==> src/rtl/reg_cmd_sequencer_4b_pkg.sv <==
// Shared types for the 4-bit register command sequencer: opcodes, FSM
// states, strobe bundle and the carry-source select.
package reg_cmd_sequencer_4b_pkg;

  localparam int DATA_W = 4;
  localparam int CNT_W  = 2;

  typedef enum logic [2:0] {
    OP_LOAD  = 3'b000,
    OP_CLEAR = 3'b001,
    OP_INC   = 3'b010,
    OP_DEC   = 3'b011,
    OP_SHR   = 3'b100,
    OP_SHL   = 3'b101,
    OP_ROR   = 3'b110,
    OP_ROL   = 3'b111
  } op_e;

  typedef enum logic [1:0] {
    ST_IDLE = 2'b00,
    ST_EXEC = 2'b01,
    ST_DONE = 2'b10
  } state_e;

  // Source of the register carry input while executing.
  typedef enum logic [1:0] {
    CSEL_ZERO    = 2'b00,
    CSEL_LATCHED = 2'b01,
    CSEL_LIVE    = 2'b10
  } csel_e;

  typedef struct packed {
    logic ld;
    logic clr;
    logic inc;
    logic dec;
    logic shr;
    logic shl;
  } strobe_t;

  // Latched command; the repeat count goes straight into the step counter.
  typedef struct packed {
    op_e               op;
    logic [DATA_W-1:0] data;
    logic              carry;
  } cmd_t;

  // LOAD and CLEAR are single-step; everything else honours the repeat count.
  function automatic logic is_multi_step(input op_e op);
    return !(op == OP_LOAD || op == OP_CLEAR);
  endfunction

endpackage

==> src/rtl/reg_cmd_sequencer_4b_if.sv <==
// Command handshake plus the strobe/data bus towards the downstream register.
interface reg_cmd_sequencer_4b_if;
  import reg_cmd_sequencer_4b_pkg::*;

  logic              cmd_valid;
  logic              cmd_ready;
  logic [2:0]        cmd_op;
  logic [CNT_W-1:0]  cmd_count;
  logic [DATA_W-1:0] cmd_data;
  logic              cmd_carry;
  logic              abort;
  logic              reg_carry;
  logic              ld;
  logic              clr;
  logic              inc;
  logic              dec;
  logic              shr;
  logic              shl;
  logic [DATA_W-1:0] data_out;
  logic              input_carry;
  logic              busy;
  logic              done;

  // Sequencer side.
  modport slave (
    input  cmd_valid, cmd_op, cmd_count, cmd_data, cmd_carry, abort, reg_carry,
    output cmd_ready, ld, clr, inc, dec, shr, shl, data_out, input_carry, busy, done
  );

  // Command issuer / register model side.
  modport master (
    output cmd_valid, cmd_op, cmd_count, cmd_data, cmd_carry, abort, reg_carry,
    input  cmd_ready, ld, clr, inc, dec, shr, shl, data_out, input_carry, busy, done
  );

endinterface

==> src/rtl/reg_cmd_sequencer_4b_decode.sv <==
// Pure decode of (state, latched op) into one strobe and a carry source.
// Nothing from the live command bus reaches here, so strobes are Moore outputs.
module reg_cmd_decode
  import reg_cmd_sequencer_4b_pkg::*;
(
  input  state_e  state,
  input  op_e     op,
  output strobe_t strb,
  output csel_e   csel
);

  // One strobe per EXEC cycle; rotates reuse the shift strobes with a live carry.
  always_comb begin
    strb = '0;
    csel = CSEL_ZERO;
    if (state == ST_EXEC) begin
      case (op)
        OP_LOAD:  strb.ld  = 1'b1;
        OP_CLEAR: strb.clr = 1'b1;
        OP_INC:   strb.inc = 1'b1;
        OP_DEC:   strb.dec = 1'b1;
        OP_SHR:   begin strb.shr = 1'b1; csel = CSEL_LATCHED; end
        OP_SHL:   begin strb.shl = 1'b1; csel = CSEL_LATCHED; end
        OP_ROR:   begin strb.shr = 1'b1; csel = CSEL_LIVE;    end
        OP_ROL:   begin strb.shl = 1'b1; csel = CSEL_LIVE;    end
        default:  strb = '0;
      endcase
    end
  end

endmodule

==> src/rtl/reg_cmd_sequencer_4b.sv <==
// Accepts one command at a time and replays it as 1..4 strobe cycles to a
// downstream 4-bit register, then pulses done for a cycle before re-arming.
module reg_cmd_sequencer_4b
  import reg_cmd_sequencer_4b_pkg::*;
(
  input logic                  clk,
  input logic                  rst,
  reg_cmd_sequencer_4b_if.slave bus
);

  state_e           state_q, state_d;
  logic [CNT_W-1:0] cnt_q, cnt_d;
  cmd_t             cmd_q;
  logic             accept;
  strobe_t          strb;
  csel_e            csel;

  // Ready only while idle and out of reset; rst gates it combinationally.
  assign bus.cmd_ready = (state_q == ST_IDLE) && !rst;
  assign accept        = bus.cmd_valid && bus.cmd_ready;

  // Next-state and step counter; the counter parks at 0 whenever EXEC ends.
  always_comb begin
    state_d = state_q;
    cnt_d   = cnt_q;
    case (state_q)
      ST_IDLE: begin
        if (accept) begin
          state_d = ST_EXEC;
          cnt_d   = is_multi_step(op_e'(bus.cmd_op)) ? bus.cmd_count : '0;
        end
      end
      ST_EXEC: begin
        if (bus.abort || cnt_q == '0) begin
          state_d = ST_DONE;
          cnt_d   = '0;
        end else begin
          cnt_d = cnt_q - 2'd1;
        end
      end
      ST_DONE: state_d = ST_IDLE;
      default: begin
        state_d = ST_IDLE;
        cnt_d   = '0;
      end
    endcase
  end

  // State, counter and command latch; reset wins over everything.
  always_ff @(posedge clk) begin
    if (rst) begin
      state_q <= ST_IDLE;
      cnt_q   <= '0;
      cmd_q   <= '0;
    end else begin
      state_q <= state_d;
      cnt_q   <= cnt_d;
      if (accept) begin
        cmd_q.op    <= op_e'(bus.cmd_op);
        cmd_q.data  <= bus.cmd_data;
        cmd_q.carry <= bus.cmd_carry;
      end
    end
  end

  reg_cmd_decode u_decode (
    .state (state_q),
    .op    (cmd_q.op),
    .strb  (strb),
    .csel  (csel)
  );

  // Carry into the register: latched fill for shifts, live feedback for rotates.
  always_comb begin
    case (csel)
      CSEL_LATCHED: bus.input_carry = cmd_q.carry;
      CSEL_LIVE:    bus.input_carry = bus.reg_carry;
      default:      bus.input_carry = 1'b0;
    endcase
  end

  assign bus.ld       = strb.ld;
  assign bus.clr      = strb.clr;
  assign bus.inc      = strb.inc;
  assign bus.dec      = strb.dec;
  assign bus.shr      = strb.shr;
  assign bus.shl      = strb.shl;
  assign bus.data_out = cmd_q.data;
  assign bus.busy     = (state_q == ST_EXEC);
  assign bus.done     = (state_q == ST_DONE);

endmodule

==> src/flat_wrapper.sv <==
// flat-port wrapper written by rule: the top's interface ports become plain ports
module reg_cmd_sequencer_4b_flat import reg_cmd_sequencer_4b_pkg::*;
  (clk, rst, bus_cmd_valid, bus_cmd_op, bus_cmd_count, bus_cmd_data, bus_cmd_carry, bus_abort, bus_reg_carry, bus_cmd_ready, bus_ld, bus_clr, bus_inc, bus_dec, bus_shr, bus_shl, bus_data_out, bus_input_carry, bus_busy, bus_done);
  reg_cmd_sequencer_4b_if bus_i ();
  input logic clk;
  input logic rst;
  input wire logic [$bits(bus_i.cmd_valid)-1:0] bus_cmd_valid;
  input wire logic [$bits(bus_i.cmd_op)-1:0] bus_cmd_op;
  input wire logic [$bits(bus_i.cmd_count)-1:0] bus_cmd_count;
  input wire logic [$bits(bus_i.cmd_data)-1:0] bus_cmd_data;
  input wire logic [$bits(bus_i.cmd_carry)-1:0] bus_cmd_carry;
  input wire logic [$bits(bus_i.abort)-1:0] bus_abort;
  input wire logic [$bits(bus_i.reg_carry)-1:0] bus_reg_carry;
  output wire logic [$bits(bus_i.cmd_ready)-1:0] bus_cmd_ready;
  output wire logic [$bits(bus_i.ld)-1:0] bus_ld;
  output wire logic [$bits(bus_i.clr)-1:0] bus_clr;
  output wire logic [$bits(bus_i.inc)-1:0] bus_inc;
  output wire logic [$bits(bus_i.dec)-1:0] bus_dec;
  output wire logic [$bits(bus_i.shr)-1:0] bus_shr;
  output wire logic [$bits(bus_i.shl)-1:0] bus_shl;
  output wire logic [$bits(bus_i.data_out)-1:0] bus_data_out;
  output wire logic [$bits(bus_i.input_carry)-1:0] bus_input_carry;
  output wire logic [$bits(bus_i.busy)-1:0] bus_busy;
  output wire logic [$bits(bus_i.done)-1:0] bus_done;
  assign bus_i.cmd_valid = bus_cmd_valid;
  assign bus_i.cmd_op = bus_cmd_op;
  assign bus_i.cmd_count = bus_cmd_count;
  assign bus_i.cmd_data = bus_cmd_data;
  assign bus_i.cmd_carry = bus_cmd_carry;
  assign bus_i.abort = bus_abort;
  assign bus_i.reg_carry = bus_reg_carry;
  assign bus_cmd_ready = bus_i.cmd_ready;
  assign bus_ld = bus_i.ld;
  assign bus_clr = bus_i.clr;
  assign bus_inc = bus_i.inc;
  assign bus_dec = bus_i.dec;
  assign bus_shr = bus_i.shr;
  assign bus_shl = bus_i.shl;
  assign bus_data_out = bus_i.data_out;
  assign bus_input_carry = bus_i.input_carry;
  assign bus_busy = bus_i.busy;
  assign bus_done = bus_i.done;
  reg_cmd_sequencer_4b u_core (.clk(clk), .rst(rst), .bus(bus_i));
endmodule
==> config.mk <==
export PLATFORM = ihp-sg13g2
export DESIGN_NAME = reg_cmd_sequencer_4b_flat
export DESIGN_NICKNAME = d
export VERILOG_FILES = /design/src/rtl/reg_cmd_sequencer_4b_pkg.sv /design/src/rtl/reg_cmd_sequencer_4b_if.sv /design/src/rtl/reg_cmd_sequencer_4b_decode.sv /design/src/rtl/reg_cmd_sequencer_4b.sv /design/src/flat_wrapper.sv
export SDC_FILE = /design/constraint.sdc
export NUM_CORES = 1
export LEC_CHECK = 0
export ABC_AREA = 1
export BUFFER_PORTS_ARGS = -buffer_cell sg13g2_buf_2
export CAP_MARGIN = 25
export CORE_MARGIN = 35
export CORE_UTILIZATION = 30
export DETAILED_ROUTE_END_ITERATION = 10
export PLACE_DENSITY_LB_ADDON = 0.1
export RECOVER_POWER = 100
export SYNTH_ARGS = -nofsm -noshare
export SYNTH_HDL_FRONTEND = slang
export SYNTH_SLANG_ARGS = --single-unit
export TNS_END_PERCENT = 5
==> constraint.sdc <==
create_clock -name clk -period 1.2 [get_ports clk]
set_input_delay 0.24 -clock clk [delete_from_list [all_inputs] [get_ports clk]]
set_output_delay 0.24 -clock clk [all_outputs]
set_load 0.005 [all_outputs]
* Word-level counts from Yosys, hierarchy flattened
Index checks and enable logic that the tools add are counted.
Storage, ports and cells: bits in writable memories 0, bits in read-only memories 0, memories kept 0, latch bits 0, register bits 12, input bits 15
Cells by class: magnitude comparators 0, reductions and logical operators 15, $mul 0, add/subtract/negate cells 1, div/mod/pow operators 0, multiplexer cells 17, equal/unequal tests 14, shifts and indexed selects 0, bitwise gates (word level) 1
Operators with widths (count):
- $eq A3 B3 Y1 const B | 4
- $mux W2 | 6
- $pmux W2 S2 | 2
- $reduce_or A2 Y1 | 4
- $eq A3 B1 Y1 const B | 2
- $eq A3 B2 Y1 const B | 2
- $logic_not A3 Y1 | 2
- $mux W1 | 6
- $mux W6 | 1
- $pmux W2 S3 | 1
- $eq A2 B1 Y1 const B | 2
- $eq A2 B2 Y1 const B | 2
- $logic_not A2 Y1 | 2
- $ne A2 B1 Y1 const B | 2
- $reduce_and A2 Y1 | 2
- $logic_and A1 B1 Y1 | 2
- $logic_or A1 B1 Y1 | 2
- $pmux W1 S2 | 1
- $sub A2 B1 Y2 const B | 1
- $logic_not A1 Y1 | 1
- $not A1 Y1 | 1

* Logic depth before layout (Yosys ltp)
Gate-level depths: netlist of run 1.
depth in word-level cells 6, mapped depth 7, mapped depth without buffers 7

* Modules after synthesis
A second synthesis of run 1 with hierarchy kept.
Unflattened totals: cells, all modules 92, area total of the unflattened synthesis 1259.2 um^2
By module, submodules not included:
- reg_cmd_sequencer_4b | instances 1, area each 1130.4 um^2, cells each 76
- reg_cmd_decode | instances 1, area each 128.8 um^2, cells each 16

* Least setup slack after synthesis of run 1
Ideal clock, no wire load.
path type reg2out, start register u_core.state_q[0], end output bus_clr, data required time 960 ps, arrival 544 ps, stages on the path, launching flop included 5, buffers on the path 0, path slack 416 ps, path through dfrbpq_1 nand2_1 inv_1 nand2_1 nor3_1
Between the ends: longest elaborated chain between the ends 2
RTL lines:
- from (decl) | line reg_cmd_sequencer_4b.sv:11 | state_e state_q, state_d;
- from (signal assigned) | line reg_cmd_sequencer_4b.sv:56 | state_q <= state_d;
- $eq A2 B1 Y1
- net bus_busy | line flat_wrapper.sv:23 | output wire logic [$bits(bus_i.busy)-1:0] bus_busy;
- $mux W6 | line reg_cmd_sequencer_4b_decode.sv:16 | if (state == ST_EXEC) begin
- to (decl) | line flat_wrapper.sv:16 | output wire logic [$bits(bus_i.clr)-1:0] bus_clr;
The timed path passes the listed nets, and every way through them passes these cells.

* Final worst setup path of run 1
start register u_core.state_q[1], end output bus_clr
Between the ends: longest elaborated chain between the ends 2
RTL lines (line):
- $eq A2 B1 Y1 | reg_cmd_sequencer_4b_decode.sv:16
- $mux W6 | reg_cmd_sequencer_4b_decode.sv:16
No other way between the ends.

==> metrics, run 1 <==
status complete, no violations; leakage power of the design 0.146 uW; Chip Width 134 um; post-route core utilization 39.8%; clock root cell sg13g2_buf_2; worst hold-check path type primary input to register; fill cell total of the finished layout 270; post-DP HPWL 2.59 mm; worst setup skew after layout 0.00357 ns; CTS Buffer Depth 2; Sum Neg Setup Slack 0 ns; Vias 633; Yosys warning total 1; number of nets in the layout 146; average wire length per cell after detail routing 23.0 um; vertical extent of the die 134 um; maximum number of pins on one net before global-route repair 9; remaining max-slew budget at the tightest pin 89.7%; number of cell rows 16; portion of the post-synthesis area used by sequential elements 47.5%; Period minus WS final 1.11 ns; Num CTS Buffers 3; Placeable Area 3860 um^2; most common flop cell mapped by yosys sg13g2_dfrbpq_1; area share of the largest cell type after synthesis 47.5%; final number of hold-violating endpoints 0; WL Metal4 7 um; data arrival time at the worst-slack endpoint 0.87 ns; unrepaired setup endpoints after global routing no; final weighted congestion in routability-driven placement 0.525; VDD IR-drop max 4240 uV; maximum clock frequency 900 MHz; Area contributors post-synth sg13g2_dfrbpq_1 48%, sg13g2_nand3_1 9.5%, sg13g2_o21ai_1 7.3%; Pre-Repair DR Iteration Count 4; Worst Setup Start Kind register; DR vias/cell 4.91; number of antenna violations at the first check in global routing 0; Residual DRC 0; n_diodes 0; TritonCTS clock tree done; final non-filler cell total 129; CTS sink count 12; global-route wire length before repair 4.54 mm; deepest level of the CTS H-tree 1; via count of the first global-routing pass 698; final antenna-violating net count 0; count of mapped cells out of synthesis 88; number of input and output port buffers inserted 28; WP data required 0.96 ns; clock insertion delay at the later pin of the skew report 0.17 ns; tap cell count 0; combined global-route utilization of all metal layers 2.37%; flops & latches, synth 12; pins over their fanout limit 0; first-iteration detailed-routing DRC count 31; count of final setup violators 0; share of post-route cells with drive strength above 1 20.2%; length of routed Metal3 wiring 1.62 mm; post-synthesis cell area 1240 um^2; I/O Pins 29; power density relative to cell area 538 nW/um^2; Setup CP Type register to output pin; Reg clk slew, reported paths 0.07 ns; maximum fanout along the worst path 5; post-route Metal2 wirelength 1.34 mm; die area 18000 um^2; Pins Over Slew Limit 0; transition at the pin with the smallest max-transition slack 0.259 ns; number of maximum-capacitance violations 0; per-instance average area after synthesis 14.1 um^2; post-detailed-routing wire length 2.97 mm; overflow left after global routing 0; share of the clock period used by the worst path 92.6%; post-synth top area cell sg13g2_dfrbpq_1; distinct cell type count of the synthesized netlist 18; synthesis-to-layout area growth 24.3%; Critical Path Sink Type output pin; initial core utilization 32.0%; instance count after placement with tap cells included 126
## path summary, 6_finish.rpt
check	slack, ns	endpoint	cells after the start	from
max	0.09	bus_clr	6	u_core.state_q[1]
min reg2reg	0.31	u_core.bus.data_out[0]	2	u_core.bus.data_out[0]
max reg2reg	0.18	u_core.cmd_q[7]	4	u_core.state_q[0]
min	0.22	u_core.state_q[0]	2	rst
## metal layers
metal | global-route usage [%] | share of wire (%)
Metal2 | 5.18 | 45
Metal4 | 0 | 0.24
Metal5 | 0 | 0
Metal3 | 4.36 | 55
## power by group
part | internal, uW | switching [uW] | total, uW
registers | 577 | 16.2 | 593
logic | 46.4 | 56.4 | 103
clock network | 50.2 | 82.4 | 133
total | 673 | 155 | 828
## synthesized netlist by cell type (all sizes together) (2+ instances only)
| cell | n |
|---|---|
| nand2b | 2 |
| buf | 7 |
| nor2 | 6 |
| dfrbpq | 12 |
| inv | 14 |
| nor3 | 5 |
| nand3 | 13 |
| nand2 | 12 |
| o21ai | 10 |
| nor2b | 3 |
## metrics by stage
stage          cell area [um^2]  hold slack (ns)  worst slack (ns)  power [uW]
2_1_floorplan              1320            0.269             0.416         670
3_3_place_gp               1520            0.286             0.235         709
3_5_place_dp               1520            0.289             0.199         711
4_1_cts                    1540            0.217            0.0139         841
5_1_grt                    1540            0.223           0.00617         868
6_report                   1540            0.225            0.0894         828
## sequential cells by signal, summed over array words and instances (netlist names)
| name | cells |
|---|---|
| u_core.cnt_q | 2 |
| u_core.bus.data_out | 4 |
| u_core.state_q | 2 |
| u_core.cmd_q | 4 |
## cell type report
type,instances,area (um^2),area share [%]
clock buffers,3,27.2,1.77
tie cells,12,87.1,5.66
inverters,14,78.0,5.07
flip-flops and latches,12,590,38.3
repair buffers,34,281,18.3
multi-input cells,54,475,30.9
## timing repair
action | CTS | global route
resized for setup | 0 | 4
setup buffers | 0 | 0
hold buffers | 0 | 0
endpoints found under the setup margin | 0 | 5
## placed cells by master, fill, tap and decap left out, drive strengths merged
master / count
buf: 37
nand2: 12
dfrbpq: 12
nor3: 5
nand3b: 1
nand3: 13
and3: 1
o21ai: 10
nand2b: 2
a21oi: 1
tiehi: 12
nor2: 6
nor2b: 3
inv: 14
## kinds of logic after synthesis
family / share of synthesized area [%]
buf+inv: 14.1
flops: 47.5
compound gates: 8.06
simple gates: 29.8
other cells: 0.587
## worst max-delay path, cell delays in order, from the launching register on
cell and delay [ns]:
sg13g2_dfrbpq_1 0.20, sg13g2_inv_1 0.05, sg13g2_nand2_1 0.08, sg13g2_inv_2 0.07
sg13g2_nand2_2 0.07, sg13g2_nor3_1 0.11, sg13g2_buf_2 0.11
Power figures use the tool's default switching activity.
==> inputs of run 2 (changes only) <==
--- a/config.mk
+++ b/config.mk
@@ -12,7 +12,6 @@
 export CORE_UTILIZATION = 30
 export DETAILED_ROUTE_END_ITERATION = 10
 export PLACE_DENSITY_LB_ADDON = 0.1
-export RECOVER_POWER = 100
 export SYNTH_ARGS = -nofsm -noshare
 export SYNTH_HDL_FRONTEND = slang
 export SYNTH_SLANG_ARGS = --single-unit
==> metrics, run 2 (synthesized netlist as in run 1, its figures left out) <==
Reg clk slew, reported paths 0.07 ns; initial core utilization 32.0%; CTS sink count 12; final number of hold-violating endpoints 0; worst hold-check path type primary input to register; status complete, no violations; via count of the first global-routing pass 698; power density relative to cell area 535 nW/um^2; number of maximum-capacitance violations 0; fill cell total of the finished layout 270; die area 18000 um^2; share of the clock period used by the worst path 93.2%; post-route core utilization 40.4%; worst-path cell with the longest stage delay sg13g2_dfrbpq_1; Residual DRC 0; maximum fanout along the worst path 5; maximum number of pins on one net before global-route repair 9; delay contributed by the slowest stage of the critical path 0.21 ns; hold bufs inserted after CTS 0; fraction of power spent switching nets 18.8%; first-iteration detailed-routing DRC count 23; Pre-Repair DR Iteration Count 4; overflow left after global routing 0; power dissipated by switching net loads 156 uW; design internal power 677 uW; number of antenna violations at the first check in global routing 0; Worst Reg-to-Reg Cells 4; Overall Power 834 uW; tap cell count 0; post-DP HPWL 2.59 mm; TritonCTS clock tree done; final non-filler cell total 129; worst setup skew after layout 0.00267 ns; relative contribution of the clock network to total power 16.0%; maximum clock frequency 894 MHz; remaining max-slew budget at the tightest pin 89.8%; fraction of power consumed by combinational cells 12.9%; instance count after placement with tap cells included 126; number of cell rows 16; critical-path cell list inv_1, nand2_1, inv_2, nand2_2, nor3_1, buf_2; Setup WS post-layout 0.0811 ns; Period minus WS final 1.12 ns; Setup CP Type register to output pin; transition at the pin with the smallest max-transition slack 0.256 ns; clock root cell sg13g2_buf_2; WP data required 0.96 ns; cell depth of the worst min-delay path 2; I/O Pins 29; global-route wire length before repair 4.54 mm; Placeable Area 3860 um^2; number of nets in the layout 146; post-detailed-routing wire length 2.99 mm; worst setup slack after placement 0.199 ns; number of input and output port buffers inserted 28; synthesis-to-layout area growth 26.0%; final weighted congestion in routability-driven placement 0.525; data arrival time at the worst-slack endpoint 0.88 ns; VDD IR-drop max 4240 uV; clock insertion delay at the later pin of the skew report 0.17 ns; deepest level of the CTS H-tree 1; pins over their fanout limit 0; Setup Buffers After CTS 0; share of post-route cells with drive strength above 1 27.9%; Worst Setup Start Kind register; Critical Path Sink Type output pin; Chip Width 134 um; CTS Buffer Depth 2; vertical extent of the die 134 um; leading cell type in the layout, fill and taps excluded sg13g2_buf_2; sequential group share of total power 71.2%; leakage power of the design 0.146 uW; top library cells by usage in the layout, fill and taps aside 31 x sg13g2_buf_2, 13 x sg13g2_inv_1, 13 x sg13g2_nand3_1; final-layout worst hold slack 0.223 ns; count of final setup violators 0; DR vias/cell 4.92; combined global-route utilization of all metal layers 2.37%; n_diodes 0; Num CTS Buffers 3; average wire length per cell after detail routing 23.2 um; Pins Over Slew Limit 0; final antenna-violating net count 0; Vias 635
## run 2: area by class of cell
type                            instances  area, um^2  area share, %
Multi-Input combinational cell         54         479           30.7
Inverter                               14        78.0           5.01
Tie cell                               12        87.1           5.59
Sequential cell                        12         590           37.8
Timing Repair Buffer                   34         298           19.1
Clock buffer                            3        27.2           1.75
## run 2: metal layers
metal   wire [um]  share of wire, %  GRT usage (%)  vias to the layer above
Metal1          -                 -              -                      356
Metal2       1350                45           5.18                      277
Metal3       1630                55           4.36                        2
Metal4          4              0.13              0                        0
Metal5          0                 0              0                        -
## run 2: final timing paths
path	from	end	slack (ns)
max reg2reg	u_core.state_q[0]	u_core.cmd_q[7]	0.24
min	rst	u_core.state_q[0]	0.22
max	u_core.state_q[1]	bus_clr	0.08
min reg2reg	u_core.bus.data_out[2]	u_core.bus.data_out[2]	0.31
## run 2: power groups by stage
stage	clock network [uW]	logic, uW	registers, uW
6_report	133	107	593
5_1_grt	153	125	595
4_1_cts	141	108	591
3_5_place_dp	0	108	603
3_3_place_gp	0	106	603
2_1_floorplan	0	72.3	598
## run 2: worst max-delay path, delay by kind of cell (launching register included)
family                 cells  cell delay, ns
buffers and inverters      3            0.23
flip-flops                 1            0.21
AND/OR/NAND/NOR            3            0.26
## run 2: per-stage QoR
| stage | area [um^2] | setup TNS (ns) |
|---|---|---|
| after global routing | 1560 | -0.00387 |
| after global placement | 1520 | 0 |
| after floorplan | 1320 | 0 |
| after CTS | 1540 | 0 |
| after detailed placement | 1520 | 0 |
| final | 1560 | 0 |
## run 2: repair_timing
action	CTS	global route
gates resized for setup	0	4
endpoints found under the setup margin	0	5
hold endpoints to repair	0	0
